`src/rtl/interleaver_sched.sv`:
```
// Junction sequencer for interleaver_set: loads the sweep-start pattern from a config stream
// and steps cycle_index through each pass. Optional sweep monitor: define INTLV_SWEEP_MON_EN.
module interleaver_sched #(
   parameter int p     = 32,
   parameter int fo    = 2,
   parameter int z     = 8,
   parameter int ec    = 2,
   parameter int CFG_W = 16,
   localparam int NW      = p * fo / z,
   localparam int CPC     = NW + ec,
   localparam int LPZ     = (p == z) ? 1 : $clog2(p / z),
   localparam int SS_BITS = LPZ * fo * z,
   localparam int NWORDS  = (SS_BITS + CFG_W - 1) / CFG_W,
   localparam int CIW     = (CPC > 1) ? $clog2(CPC) : 1,
   localparam int EIW     = (NW > 1) ? $clog2(NW) : 1,
   localparam int SNW     = (fo > 1) ? $clog2(fo) : 1
) (
   input  logic               clk,
   input  logic               reset,
   input  logic               cfg_valid,
   output logic               cfg_ready,
   input  logic [CFG_W-1:0]   cfg_data,
   output logic               cfg_done,
   output logic [SS_BITS-1:0] sweepstart,
   input  logic               start,
   input  logic               continuous,
   input  logic               stall,
   input  logic               abort,
   output logic               busy,
   output logic [CIW-1:0]     cycle_index,
   output logic [EIW-1:0]     eff_cycle_index,
   output logic               idx_valid,
   output logic               junction_done,
   output logic [SNW-1:0]     sweep_num,
   output logic               sweep_first
);

   localparam int WCW = (NWORDS > 1) ? $clog2(NWORDS) : 1;
   localparam logic [WCW-1:0] WORD_LAST = WCW'(NWORDS - 1);
   localparam logic [CIW-1:0] CI_LAST   = CIW'(CPC - 1);
   // One extra bit so NW == 2**CIW (ec == 0) still compares correctly.
   localparam logic [CIW:0]   NW_X      = (CIW + 1)'(NW);

   typedef enum logic [1:0] {
      UNCFG = 2'd0,
      IDLE  = 2'd1,
      RUN   = 2'd2
   } state_t;

   state_t               state_r;
   logic                 cfg_ready_r;
   logic                 cfg_done_r;
   logic                 busy_r;
   logic                 jd_r;
   logic [CIW-1:0]       ci_r;
   logic [WCW-1:0]       word_cnt_r;
   logic [SS_BITS-1:0]   ss_r;
   logic                 acc_s;
   logic                 last_s;
   logic [WCW-1:0]       widx_s;
   logic                 idx_valid_s;
   logic [EIW-1:0]       eff_s;

   // Config handshake decode: a word arriving after a complete load restarts at word 0.
   always_comb begin
      acc_s = cfg_valid & cfg_ready_r;
      if (cfg_done_r) begin
         widx_s = {WCW{1'b0}};
      end else begin
         widx_s = word_cnt_r;
      end
      last_s = (widx_s == WORD_LAST);
   end

   // Config storage: word counter, done flag and the sweep-start pattern.
   always_ff @(posedge clk or posedge reset) begin
      if (reset) begin
         word_cnt_r <= {WCW{1'b0}};
         cfg_done_r <= 1'b0;
         ss_r       <= {SS_BITS{1'b0}};
      end else if (acc_s) begin
         for (int i = 0; i < SS_BITS; i++) begin
            if ((i / CFG_W) == int'(widx_s)) begin
               ss_r[i] <= cfg_data[i % CFG_W];
            end
         end
         word_cnt_r <= last_s ? {WCW{1'b0}} : (widx_s + {{(WCW-1){1'b0}}, 1'b1});
         cfg_done_r <= last_s;
      end
   end

   // Pass sequencer: state, cycle counter and registered status outputs.
   always_ff @(posedge clk or posedge reset) begin
      if (reset) begin
         state_r     <= UNCFG;
         cfg_ready_r <= 1'b1;
         busy_r      <= 1'b0;
         jd_r        <= 1'b0;
         ci_r        <= {CIW{1'b0}};
      end else begin
         jd_r <= 1'b0;
         case (state_r)
            UNCFG: begin
               if (acc_s && last_s) begin
                  state_r <= IDLE;
               end
            end
            IDLE: begin
               // A config word in the same cycle takes precedence over start.
               if (start && cfg_done_r && !acc_s) begin
                  state_r     <= RUN;
                  busy_r      <= 1'b1;
                  cfg_ready_r <= 1'b0;
                  ci_r        <= {CIW{1'b0}};
               end
            end
            RUN: begin
               if (abort) begin
                  state_r     <= IDLE;
                  busy_r      <= 1'b0;
                  cfg_ready_r <= 1'b1;
                  ci_r        <= {CIW{1'b0}};
               end else if (!stall) begin
                  if (ci_r == CI_LAST) begin
                     jd_r <= 1'b1;
                     ci_r <= {CIW{1'b0}};
                     if (!continuous) begin
                        state_r     <= IDLE;
                        busy_r      <= 1'b0;
                        cfg_ready_r <= 1'b1;
                     end
                  end else begin
                     ci_r <= ci_r + {{(CIW-1){1'b0}}, 1'b1};
                  end
               end
            end
            default: begin
               state_r     <= UNCFG;
               busy_r      <= 1'b0;
               cfg_ready_r <= 1'b1;
               ci_r        <= {CIW{1'b0}};
            end
         endcase
      end
   end

   // Index decode for interleaver_set; a single working cycle always maps to index 0.
   always_comb begin
      idx_valid_s = busy_r & ~stall & ({1'b0, ci_r} < NW_X);
      if (NW == 1) begin
         eff_s = {EIW{1'b0}};
      end else begin
         eff_s = ci_r[EIW-1:0];
      end
   end

`ifdef INTLV_SWEEP_MON_EN
   localparam int SWL = $clog2(p / z);
   generate
      if (fo == 1) begin : g_one_sweep
         assign sweep_num   = {SNW{1'b0}};
         assign sweep_first = idx_valid_s & (eff_s == {EIW{1'b0}});
      end else if (SWL == 0) begin : g_one_cycle_sweep
         assign sweep_num   = eff_s;
         assign sweep_first = idx_valid_s;
      end else begin : g_multi_cycle_sweep
         assign sweep_num   = eff_s[EIW-1:SWL];
         assign sweep_first = idx_valid_s & (eff_s[SWL-1:0] == {SWL{1'b0}});
      end
   endgenerate
`else
   assign sweep_num   = {SNW{1'b0}};
   assign sweep_first = 1'b0;
`endif

   assign cfg_ready       = cfg_ready_r;
   assign cfg_done        = cfg_done_r;
   assign sweepstart      = ss_r;
   assign busy            = busy_r;
   assign cycle_index     = ci_r;
   assign eff_cycle_index = eff_s;
   assign idx_valid       = idx_valid_s;
   assign junction_done   = jd_r;

endmodule
```
`config.mk`:
```
export PLATFORM = asap7
export DESIGN_NAME = interleaver_sched
export DESIGN_NICKNAME = d
export VERILOG_FILES = /design/src/rtl/interleaver_sched.sv
export SDC_FILE = /design/constraint.sdc
export NUM_CORES = 1
export LEC_CHECK = 0
export ABC_AREA = 1
export BUFFER_PORTS_ARGS = -buffer_cell BUFx2_ASAP7_75t_R
export CORE_ASPECT_RATIO = 0.75
export CORE_MARGIN = 2
export CORE_UTILIZATION = 54
export CORNER = TC
export DETAILED_ROUTE_END_ITERATION = 12
export HOLD_SLACK_MARGIN = 6.0
export PLACE_DENSITY = 0.91
export SETUP_SLACK_MARGIN = 10.0
export SYNTH_ARGS = -nofsm -noshare
export SYNTH_HDL_FRONTEND = slang
export SYNTH_SLANG_ARGS = --single-unit
```
`constraint.sdc`:
```
# times in ps, capacitances in fF
create_clock -name clk -period 260 [get_ports clk]
set_clock_uncertainty 5 [all_clocks]
set_input_delay 39 -clock clk [delete_from_list [all_inputs] [get_ports clk]]
set_output_delay 39 -clock clk [all_outputs]
set_load 2 [all_outputs]
```
=== Word level (Yosys, flattened, before mapping) ===
Cells that the tools add are included.

* Eq/ne operators: 8
* Reductions and logical operators: 10
* Add/sub/neg operators: 2
* Multipliers: 0
* Shifts and indexed selects: 0
* Order comparisons: 1
* Bitwise logic cells: 6
* Muxes and demuxes: 30
* Divide/modulo/power cells: 0

{| class="wikitable"
|+ Operator list
! operator !! number
|-
| 1-bit 2-to-1 mux || 16
|-
| 4-bit 2-to-1 mux || 4
|-
| 2-bit 2-to-1 mux || 6
|-
| 4-bit case mux with 3 select lines || 1
|-
| 5-bit AND reduction || 2
|-
| 3-bit inequality test, second input constant || 3
|-
| 1-bit case mux with 3 select lines || 2
|-
| 2-bit case mux with 3 select lines || 1
|-
| 4-bit by 1-bit adder with 4-bit output, second input constant || 1
|-
| 4-bit == test, second input constant || 1
|-
| 4-bit less-than comparator, second input constant || 1
|-
| 2-bit inequality test, second input constant || 2
|-
| 2-bit AND reduction || 2
|-
| 1-bit AND || 3
|-
| 1-bit logical AND || 3
|-
| 1-bit NOT || 3
|-
| 3-bit AND reduction || 1
|-
| 2-bit by 1-bit == test with 1-bit output, second input constant || 1
|-
| 2-bit == test, second input constant || 1
|-
| 2-bit zero test || 1
|-
| 1-bit adder, second input constant || 1
|-
| 1-bit zero test || 1
|}

* Memory bits (writable): 0
* ROM bits: 0
* Bits in latches: 0
* Logic and storage cells: 66
* Flip-flop bits (word level): 43
* Memories kept: 0

=== Logic depth before layout (Yosys ltp) ===
Gate-level depths: netlist (run 1).

* Depth in word-level cells: 5
* Mapped depth: 7
* Depth with buffers taken out: 6

=== Least setup slack after synthesis (run 1) ===
Ideal clock, no wire load.

* Path kind: reg-to-reg
* From: register state_r[1]
* To: register ci_r[1] (netlist: cycle_index[1])
* Arrival: 190.4 ps
* Stages on the path, launching flop included: 7
* Setup time: 25.3 ps
* Slack: 39.4 ps
* Clock period less this slack: 220.6 ps
* Path buffers: 0
* Data required time: 229.7 ps
* Cell sequence: DFFASRHQNx1 > INVx3 > NAND3x2 > NOR2x2 > INVx1 > NAND2x2 > OAI21x1

* Cells in the longest elaborated chain, start to end: 3

{| class="wikitable"
|+ RTL lines
! item !! RTL line !! RTL
|-
| start: declaration || 50 || <nowiki>state_t state_r;</nowiki>
|-
| start signal: assignment || 95 || <nowiki>state_r <= UNCFG;</nowiki>
|-
| start signal: assignment || 105 || <nowiki>state_r <= IDLE;</nowiki>
|-
| start signal: assignment || 111 || <nowiki>state_r <= RUN;</nowiki>
|-
| 2-bit == test (tied with other cells) || 102 || <nowiki>case (state_r)</nowiki>
|-
| 3-bit inequality test (no source line) (tied with other cells) || - ||
|-
| 3-bit AND reduction (no source line) || - ||
|-
| end signal: assignment || 99 || <nowiki>ci_r <= {CIW{1'b0}};</nowiki>
|-
| end signal: assignment || 114 || <nowiki>ci_r <= {CIW{1'b0}};</nowiki>
|-
| end signal: assignment || 122 || <nowiki>ci_r <= {CIW{1'b0}};</nowiki>
|-
| end: declaration || 55 || <nowiki>logic [CIW-1:0] ci_r;</nowiki>
|}

Parallel ways exist; a longest one is shown, timed or not.
A chain may end at the register's enable or synchronous reset.

=== Worst setup path after layout (run 1) ===
* From: register ci_r[1] (netlist: cycle_index[1])
* To: output cycle_index[1]

{| class="wikitable"
|+ RTL lines
! item !! RTL line !! RTL
|-
| end: declaration || 30 || <nowiki>output logic [CIW-1:0] cycle_index,</nowiki>
|}

No word-level cell between the ends.

==> metrics.md, run 1 <==
| Metric | Value |
|---|---|
| CTS tree | `built` |
| GP Congestion | `slightly below 0.6` |
| Max-cap violations | `0` |
| Core Area | `58.1 µm²` |
| Clk buf depth | `2` |
| Switching share of power | `29.4%` |
| HP Class | `input pin to flop` |
| Post-synthesis sequential area ratio | `49.4%` |
| Crit path from | `cycle_index[1]` |
| Largest net degree at the start of global routing | `35` |
| Ys Warns | `1` |
| WP data arrival | `approximately 200 ps` |
| Reg-to-reg endpoint | `busy` |
| # setup viols final | `0` |
| TritonRoute pass-1 iters | `3` |
| Initial drt markers | `57` |
| Relative slew slack | `between 70% and 80%` |
| Worst path cell trace | `INVx2 > BUFx2` |
| Input/output buffers | `66` |
| Gate power share | `8.8%` |
| Most frequent cells in the layout | `92 x BUFx2, 43 x NOR2x1, 43 x DFFASRHQNx1, 43 x TIEHIx1, 41 x INVx1` |
| Vias in the first global route | `2236` |
| DR WL/cell | `1.66 µm` |
| # rows | `24` |
| Die footprint | `140 µm²` |
| Io pins | `69` |
| Die width | `between 10 and 15 µm` |
| Startpoint type of the worst setup path | `flop` |
| Internal power | `0.000186 W` |
| CP required | `216 ps` |
| Worst-Margin Slew | `82.7 ps` |
| Antenna diodes | `0` |
| Final slew viol count | `0` |
| Clock Latency Late Sink | `55 ps` |
| Most common cell after layout, fill and taps aside | `BUFx2` |
| Die height | `10.8 µm` |
| Setup_tns | `0 ps` |
| Worst R2R Path Depth | `6` |
| Worst reg-to-reg setup slack | `24 ps` |
| Final-report hold violation count | `0` |
| CP max stage cell | `DFFASRHQNx1` |
| DRC | `0` |
| Fmax | `4140 MHz` |
| Max VDD drop | `roughly 2.3 mV` |
| Peak fanout along the critical path | `6` |
| Delay of the slowest cell on the worst path | `between 80 and 90 ps` |
| Min cycle time layout | `241 ps` |
| Postcts setup bufs | `0` |
| Avg Cell Area, Syn | `0.142 µm²` |
| Netlist cell types | `25` |
| Fin crit share | `around 93%` |
| Reg-to-Reg Start | `state_r[0]` |
| Clk sinks | `43` |
| Vias after detailed routing | `about 2300` |
| Fillers | `roughly 300` |
| Nets | `383` |
| CTS Buf Count | `5` |
| Global route overflow | `0` |
| Status | `finished, final reports clean` |
| CP Capture Type | `primary output` |
| Share of cells above drive strength 1 | `39.1%` |
| Clock Power Share | `between 30 and 40%` |
| Global-route wire length before repair | `around 1100 µm` |
| Register clock-pin slew on the reported worst setup and hold paths | `40 ps` |
| Overall Power | `between 0.0002 and 0.0003 W` |
| Crit Path Class | `flop to primary output` |
| #FFs+latches synth | `43` |
| Drt via density | `5.65` |
| Antenna Nets Post-Route | `0` |
| HPWL Detailed | `roughly 540 µm` |
| Reg power frac | `57.1%` |
| H-tree levels | `2` |
| Pwr per Cell Area | `approximately 6300 nW/µm²` |
| Layout area overhead | `27.9%` |
| WL final | `677 µm` |
| Critical Path End | `cycle_index[1]` |
| Total GRT Usage | `6.02%` |
| P_sw | `0.0000777 W` |
| RSZ-0062 raised after global routing | `no` |
| Syn Std Cell Area | `approximately 33 µm²` |
| Static leakage | `approximately 37 nW` |
| Cell count after synthesis | `232` |
| Root buf cell | `BUFx2` |
| Initial Util | `56.9%` |
[worst min-delay path by stage]
| stage | to | cells past startpoint | from |
|---|---|---|---|
| floorplan | sweepstart[27] | 1 | cfg_data[11] |
| global placement | junction_done | 2 | reset |
| detailed placement | junction_done | 2 | reset |
| CTS | word_cnt_r | 3 | cfg_valid |
| global route | sweepstart[27] | 3 | cfg_data[11] |
| finish | sweepstart[27] | 3 | cfg_data[11] |
[per-layer routing]
layer  vias to the layer above  global-route usage (%)  routed length [µm]  part of all wire (%)
M7                           -                       0                   0                     0
M1                         906                       -                   -                     -
M3                         156                    12.1                 332                    49
M2                        1199                    12.7                 231                    34
M5                           0                    2.08                  44                   6.5
M6                           0                       0                   0                     0
M4                          51                    2.33                  68                    10
[synth_stat cells]
cell type,number,area [µm²]
OR3x1,2,0.175
AND3x1,4,0.350
INVx4,2,0.175
NAND3x2,1,0.292
INVx3,2,0.146
BUFx3,1,0.0875
NAND2x2,3,0.437
AOI21x1,4,0.467
BUFx6f,4,0.583
NAND3x1,4,0.642
NOR2x2,4,0.583
TIEHIx1,1,0.0437
TIELOx1,1,0.0437
INVx1,42,1.84
BUFx2,5,0.365
AO21x2,26,2.65
AO21x1,9,0.787
NAND2x1,11,0.962
BUFx4f,1,0.117
INVx2,3,0.175
BUFx12f,1,0.262
NOR2x1,43,3.76
OAI21x1,14,1.63
DFFASRHQNx1,43,16.3
AND2x4,1,0.146
[cell type report]
class,instances,area (µm²),area share (%)
Clock inverter,2,0.146,0.345
Timing Repair Buffer,90,6.74,16.0
Sequential cell,43,16.3,38.6
Clock buffer,6,0.437,1.04
Inverter,49,2.35,5.56
Multi-Input combinational cell,126,12.9,30.5
Tie cell,45,1.97,4.66
Tap cell,48,1.40,3.31
[critical path: cells and delay by family (launching register included)]
kind / cells / cell delay (ps)
buffers and inverters: 2 / 58
flip-flops: 1 / 83
[metrics by stage]
stage	setup WS [ps]	cells	util (%)	hold slack, ps	cell area [µm²]
after floorplan	39.4	275	-	41.9	34.9
after global placement	33.8	381	69.2	47.1	40.2
after detailed placement	25.9	381	69.2	47.0	40.2
after CTS	19.3	408	72.6	8.02	42.2
after global routing	11.8	409	72.7	7.50	42.2
final	18.5	409	72.7	9.23	42.2
[sequential cells by signal, summed over array words and instances, names as in the netlist]
name and count:
cfg_ready 1, sweepstart 32, word_cnt_r 1, cycle_index 4
busy 1, state_r 2, junction_done 1, cfg_done 1
[cell families (layout without fill, tap and decap cells)]
| logic type | after synthesis | count (layout) | synth area share, % |
|---|---|---|---|
| and+or+nand+nor | 73 | 73 | 22.3 |
| buffers and inverters | 61 | 147 | 11.3 |
| AOI/OAI and AO/OA | 53 | 53 | 16.8 |
| DFF | 43 | 43 | 49.4 |
| other | 2 | 45 | 0.265 |
[power groups by stage]
stage / clock (W) / sequential [W] / combinational [W]
after floorplan: 0 / 0.000157 / 0.00000966
after global placement: 0 / 0.000157 / 0.0000177
after detailed placement: 0 / 0.000157 / 0.0000179
after CTS: 0.0000908 / 0.000151 / 0.0000228
after global routing: 0.0000960 / 0.000151 / 0.0000248
final: 0.0000902 / 0.000151 / 0.0000232
[timing repair]
action,4_1_cts,5_1_grt
setup endpoints to repair,0,0
hold endpoints to repair,43,1
resized for setup,0,0
hold buffers,19,1
No activity file was read; power rests on OpenSTA's default activity.
==> inputs of run 2 (changes only) <==
- CELL_PAD_IN_SITES_DETAIL_PLACEMENT: unset -> 1
- CELL_PAD_IN_SITES_GLOBAL_PLACEMENT: unset -> 2
- CORE_UTILIZATION: 54 -> 31
- PLACE_DENSITY: 0.91 -> 0.86
- clock period: 260 -> 220 ps (I/O delays scaled with it)
==> metrics.md, run 2 (synthesis gave the netlist of run 1 again) <==
| Metric | Value |
|---|---|
| Clk sinks | `43 (unchanged)` |
| Pwr per Cell Area | `6350 nW/µm² (was 6260 nW/µm²)` |
| Register Area | `16.3 µm² (unchanged)` |
| Final Cell Area | `51.9 µm² (was 42.2 µm²)` |
| GP Congestion | `0.527 (was 0.586)` |
| Initial drt markers | `57 (unchanged)` |
| CP required | `182 ps (was 216 ps)` |
| Wl on M2 | `345 µm (was 231 µm)` |
| Die width | `15.9 µm (was 13.0 µm)` |
| Crit Path Class | `flop to primary output (unchanged)` |
| Largest net degree at the start of global routing | `44 (was 35)` |
| Worst reg-to-reg setup slack | `-4 ps (was 24 ps)` |
| # setup viols final | `19 (was 0)` |
| Total GRT Usage | `5.05% (was 6.02%)` |
| Worst R2R Path Depth | `6 (unchanged)` |
| Clock Latency Late Sink | `56 ps (was 55 ps)` |
| Global route overflow | `0 (unchanged)` |
| Share of cells above drive strength 1 | `55.5% (was 39.1%)` |
| Multi-input logic area | `14.9 µm² (was 12.9 µm²)` |
| Reg-to-Reg Start | `cfg_done (was state_r[0])` |
| Min cycle time layout | `230 ps` |
| Max VDD drop | `2.62 mV (was 2.26 mV)` |
| Most frequent cells in the layout | `71 x BUFx2, 49 x BUFx3, 43 x DFFASRHQNx1, 43 x TIEHIx1, 40 x INVx1 (was 92 x BUFx2, 43 x NOR2x1, 43 x DFFASRHQNx1, 43 x TIEHIx1, 41 x INVx1)` |
| Status | `complete, but fails checks (was finished, final reports clean)` |
| WL final | `868 µm (was 677 µm)` |
| Static leakage | `59.9 nW (was 37.1 nW)` |
| Die footprint | `206 µm² (was 140 µm²)` |
| Peak fanout along the critical path | `2 (was 6)` |
| Initial Util | `32.3% (was 56.9%)` |
| HP Class | `input pin to async pin (was input pin to flop)` |
| Final-report hold violation count | `0 (unchanged)` |
| H-tree levels | `2 (unchanged)` |
| M3 WL post-DR | `411 µm (was 332 µm)` |
| DRC | `0 (unchanged)` |
| Layout area overhead | `57.0% (was 27.9%)` |
| Relative slew slack | `69.9% (was 74.2%)` |
| CTS Buf Count | `5 (unchanged)` |
| DR WL/cell | `1.81 µm (was 1.66 µm)` |
| Input/output buffers | `66 (unchanged)` |
| Vias after detailed routing | `2597 (was 2312)` |
| # rows | `32 (was 24)` |
| Max reg flops | `32 (unchanged)` |
| Root buf cell | `BUFx4 (was BUFx2)` |
| Fmax | `4340 MHz` |
| Vias in the first global route | `2552 (was 2236)` |
| TritonRoute pass-1 iters | `2 (was 3)` |
| Final slew viol count | `0 (unchanged)` |
| Register clock-pin slew on the reported worst setup and hold paths | `25 ps (was 40 ps)` |
| Global-route wire length before repair | `1340 µm (was 1090 µm)` |
| Worst-Margin Slew | `96.2 ps (was 82.7 ps)` |
| Nets | `439 (was 383)` |
| Core Area | `102 µm² (was 58.1 µm²)` |
| Die height | `12.9 µm (was 10.8 µm)` |
| HPWL Detailed | `617 µm (was 537 µm)` |
| Reg-to-reg endpoint | `sweepstart[25] (was busy)` |
| Placement Cell Area | `42.6 µm² (was 40.2 µm²)` |
| WP data arrival | `192 ps (was 197 ps)` |
| Io pins | `69 (unchanged)` |
| Drt via density | `5.41 (was 5.65)` |
| M4 WL | `70 µm (was 68 µm)` |
| Max-cap violations | `0 (unchanged)` |
| Setup ws final | `-10.3 ps (was 18.5 ps)` |
| RSZ-0062 raised after global routing | `yes (was no)` |
| Fin crit share | `105%` |
| CP Capture Type | `primary output (unchanged)` |
| Fillers | `695 (was 295)` |
| Antenna Nets Post-Route | `0 (unchanged)` |
| Crit path from | `cycle_index[3] (was cycle_index[1])` |
| Antenna diodes | `0 (unchanged)` |
| CTS tree | `built (unchanged)` |
| Setup_tns | `-43.1 ps (was 0 ps)` |
| Most common cell after layout, fill and taps aside | `BUFx2 (unchanged)` |
| Clk buf depth | `2 (unchanged)` |
| Failing checks | `negative setup slack` |
| Max Used Layer | `M5 (unchanged)` |
| Startpoint type of the worst setup path | `flop (unchanged)` |
[run 2: through the flow]
stage               std cells  hold slack (ps)  util, %  worst slack [ps]  power (W)
finish                    480             8.11     50.8             -10.3   0.000329
global placement          410             54.9     41.7              4.07   0.000207
floorplan                 275             35.9        -              3.03   0.000197
detailed placement        410             54.9     41.7             0.547   0.000207
CTS                       459             6.85     48.0             -11.5   0.000331
global route              480             7.46     50.8             -17.7   0.000339
[run 2: what timing repair did]
action                     in CTS  in global routing
pin swaps                      20                 15
setup buffers                  19                 19
hold buffers                   19                  0
cloned                          4                  2
hold endpoints to repair       76                  0
setup endpoints to repair      38                 65
resized for setup              59                 22
[run 2: worst max path at each step]
| stage | depth (start not counted) | slack [ps] | end |
|---|---|---|---|
| after floorplan | 6 | 3 | cycle_index[1] |
| after global placement | 5 | 4 | cycle_index[1] |
| after detailed placement | 6 | 0.5 | sweepstart[29] |
| after CTS | 3 | -11 | idx_valid |
| after global routing | 3 | -18 | idx_valid |
| final | 3 | -10 | idx_valid |
[run 2: layout make-up]
class	count	area share, %
sequential	43	31.4
multi-input combinational	126	28.7
timing repair buffer	146	26.6
inverter	49	4.55
tie	45	3.80
tap	64	3.60
clock buffer	6	1.12
clock inverter	1	0.141
[run 2: metal layers]
| layer | global-route usage (%) | vias up |
|---|---|---|
| M7 | 0 | - |
| M6 | 0 | 0 |
| M5 | 1.50 | 0 |
| M4 | 1.99 | 42 |
| M3 | 10.1 | 116 |
| M2 | 11.0 | 1422 |
| M1 | - | 1017 |
[run 2: where the power goes]
part           switching (W)   total, W  internal (W)
combinational      0.0000174  0.0000280     0.0000105
sequential                 0   0.000179      0.000179
clock              0.0000741   0.000122     0.0000478
[run 2: critical path, stage by stage, from the launching register on]
cell         delay, ps
DFFASRHQNx1         67
BUFx3               25
AND3x1              25
BUFx3               19
==> inputs of run 3 (changes only) <==
- CORE_UTILIZATION: 31 -> 34
- PLACE_DENSITY: 0.86 -> 0.89
- clock period: 220 -> 240 ps (I/O delays scaled with it)
==> metrics.md, run 3 (synthesis gave the netlist of run 1 again) <==
| Metric | Value |
|---|---|
| # setup viols final | `0 (was 19)` |
| Worst-Margin Slew | `85.8 ps (was 96.2 ps)` |
| Final-report hold violation count | `0 (unchanged)` |
| Antenna Nets Post-Route | `0 (unchanged)` |
| GP Congestion | `0.536 (was 0.527)` |
| CTS tree | `built (unchanged)` |
| Layout Cells excl Fill | `442 (was 480)` |
| Startpoint type of the worst setup path | `flop (unchanged)` |
| Pwr per Cell Area | `7170 nW/µm² (was 6350 nW/µm²)` |
| Max reg flops | `32 (unchanged)` |
| Clk buf depth | `2 (unchanged)` |
| Reg-to-Reg Start | `cfg_ready (was cfg_done)` |
| Most common cell after layout, fill and taps aside | `BUFx2 (unchanged)` |
| Peak fanout along the critical path | `2 (unchanged)` |
| Global route overflow | `0 (unchanged)` |
| Initial drt markers | `67 (was 57)` |
| Layout area overhead | `36.4% (was 57.0%)` |
| DR WL/cell | `1.79 µm (was 1.81 µm)` |
| Vias in the first global route | `2479 (was 2552)` |
| Register clock-pin slew on the reported worst setup and hold paths | `27 ps (was 25 ps)` |
| Relative slew slack | `73.2% (was 69.9%)` |
| Final slew viol count | `0 (unchanged)` |
| H-tree levels | `2 (unchanged)` |
| Placement Cell Area | `41.0 µm² (was 42.6 µm²)` |
| RSZ-0062 raised after global routing | `yes (unchanged)` |
| Hold_sp | `start` |
| Largest net degree at the start of global routing | `35 (was 44)` |
| Crit path from | `cycle_index[3] (unchanged)` |
| HPWL Detailed | `595 µm (was 617 µm)` |
| Min cycle time layout | `around 230 ps` |
| TritonRoute pass-1 iters | `2 (unchanged)` |
| CTS Buf Count | `5 (unchanged)` |
| Most frequent cells in the layout | `81 x BUFx2, 43 x DFFASRHQNx1, 43 x TIEHIx1, 42 x NOR2x1, 41 x INVx1 (was 71 x BUFx2, 49 x BUFx3, 43 x DFFASRHQNx1, 43 x TIEHIx1, 40 x INVx1)` |
| Drt via density | `5.45 (was 5.41)` |
| Root buf cell | `BUFx4 (unchanged)` |
| Fmax | `4310 MHz` |
| Vias after detailed routing | `2407 (was 2597)` |
| WL final | `791 µm (was 868 µm)` |
| Initial Util | `35.0% (was 32.3%)` |
| Crit Path Class | `flop to primary output (unchanged)` |
| Antenna diodes | `0 (unchanged)` |
| GR Util M4 | `1.99% (about the same)` |
| DRC | `0 (unchanged)` |
| Die height | `12.5 µm (was 12.9 µm)` |
| CP Capture Type | `primary output (unchanged)` |
| M2 GRT Util | `10.5% (was 11.0%)` |
| Max VDD drop | `3.28 mV (was 2.62 mV)` |
| Clock Latency Late Sink | `58 ps (was 56 ps)` |
| GR Layer Usage M3 | `10.3% (was 10.1%)` |
| # placed instances | `400 (was 410)` |
| Clk sinks | `43 (unchanged)` |
| Input/output buffers | `66 (unchanged)` |
| Global-route wire length before repair | `1240 µm (was 1340 µm)` |
| # rows | `31 (was 32)` |
| WP data arrival | `191 ps (was 192 ps)` |
| Total GRT Usage | `5.08% (was 5.05%)` |
| Io pins | `69 (unchanged)` |
| Final Util | `47.7% (was 50.8%)` |
| Die width | `15.4 µm (was 15.9 µm)` |
| Die footprint | `193 µm² (was 206 µm²)` |
| Status | `finished, final reports clean (was complete, but fails checks)` |
| GRT busiest layer | `M2 (unchanged)` |
| Nets | `402 (was 439)` |
| Static leakage | `42.8 nW (was 59.9 nW)` |
| Core Area | `94.5 µm² (was 102 µm²)` |
| Setup_tns | `0 ps (was -43.1 ps)` |
| Final Cell Area | `45.0 µm² (was 51.9 µm²)` |
| Max-cap violations | `0 (unchanged)` |
| HP Class | `input pin to flop (was input pin to async pin)` |
| Share of cells above drive strength 1 | `42.4% (was 55.5%)` |
| Fin crit share | `96.7%` |
| CP required | `199 ps (was 182 ps)` |
==> run 3: worst paths after layout <==
path	endpoint	slack (ps)	cells past startpoint
setup / recovery	idx_valid	8	3
hold reg to reg	word_cnt_r	60	1
hold / removal	state_r[0]	7	4
max in group asynchronous	sweepstart[21]	132	5
setup reg to reg	state_r[1]	14	6
min in group asynchronous	busy	18	4
==> run 3: what timing repair did <==
| action | CTS | global route |
|---|---|---|
| hold buffers | 20 | 0 |
| pin swaps | 1 | 2 |
| endpoints found under the setup margin | 17 | 25 |
| endpoints found under the hold margin | 50 | 0 |
| resized for setup | 5 | 10 |
| setup buffers | 6 | 7 |
| gates cloned | 0 | 1 |
==> run 3: area by class of cell <==
class | instances | area (µm²)
clock inverters | 2 | 0.190
flip-flops and latches | 43 | 16.3
fillers | 695 | 49.4
tie cells | 45 | 1.97
multi-input cells | 127 | 13.1
repair buffers | 108 | 8.62
well taps | 62 | 1.81
clock buffers | 6 | 0.685
inverters | 49 | 2.35
==> run 3: worst max-delay path: stages (launching register included) <==
cell and delay [ps]:
DFFASRHQNx1 67, BUFx3 24, AND3x1 24, BUFx3 19
==> run 3: report_power, final <==
part / leakage (nW) / total [W] / switching (W) / internal (W)
clock network: 1.07 / 0.000133 / 0.0000766 / 0.0000565
registers: 8.26 / 0.000164 / 0 / 0.000164
logic: 33.5 / 0.0000255 / 0.0000156 / 0.00000981
==> run 3: stage by stage <==
stage	power, W	setup WS [ps]	hold slack, ps
global route	0.000333	-0.259	7.16
global placement	0.000190	17.9	51.8
detailed placement	0.000190	12.5	52.7
floorplan	0.000181	19.4	38.9
CTS	0.000326	4.80	6.00
finish	0.000323	8.00	6.90
==> run 3: layer usage <==
layer | wire, µm | part of all wire (%)
M2 | 309 | 39
M3 | 381 | 48
M4 | 58 | 7.3
M5 | 41 | 5.2
M6 | 0 | 0
M7 | 0 | 0
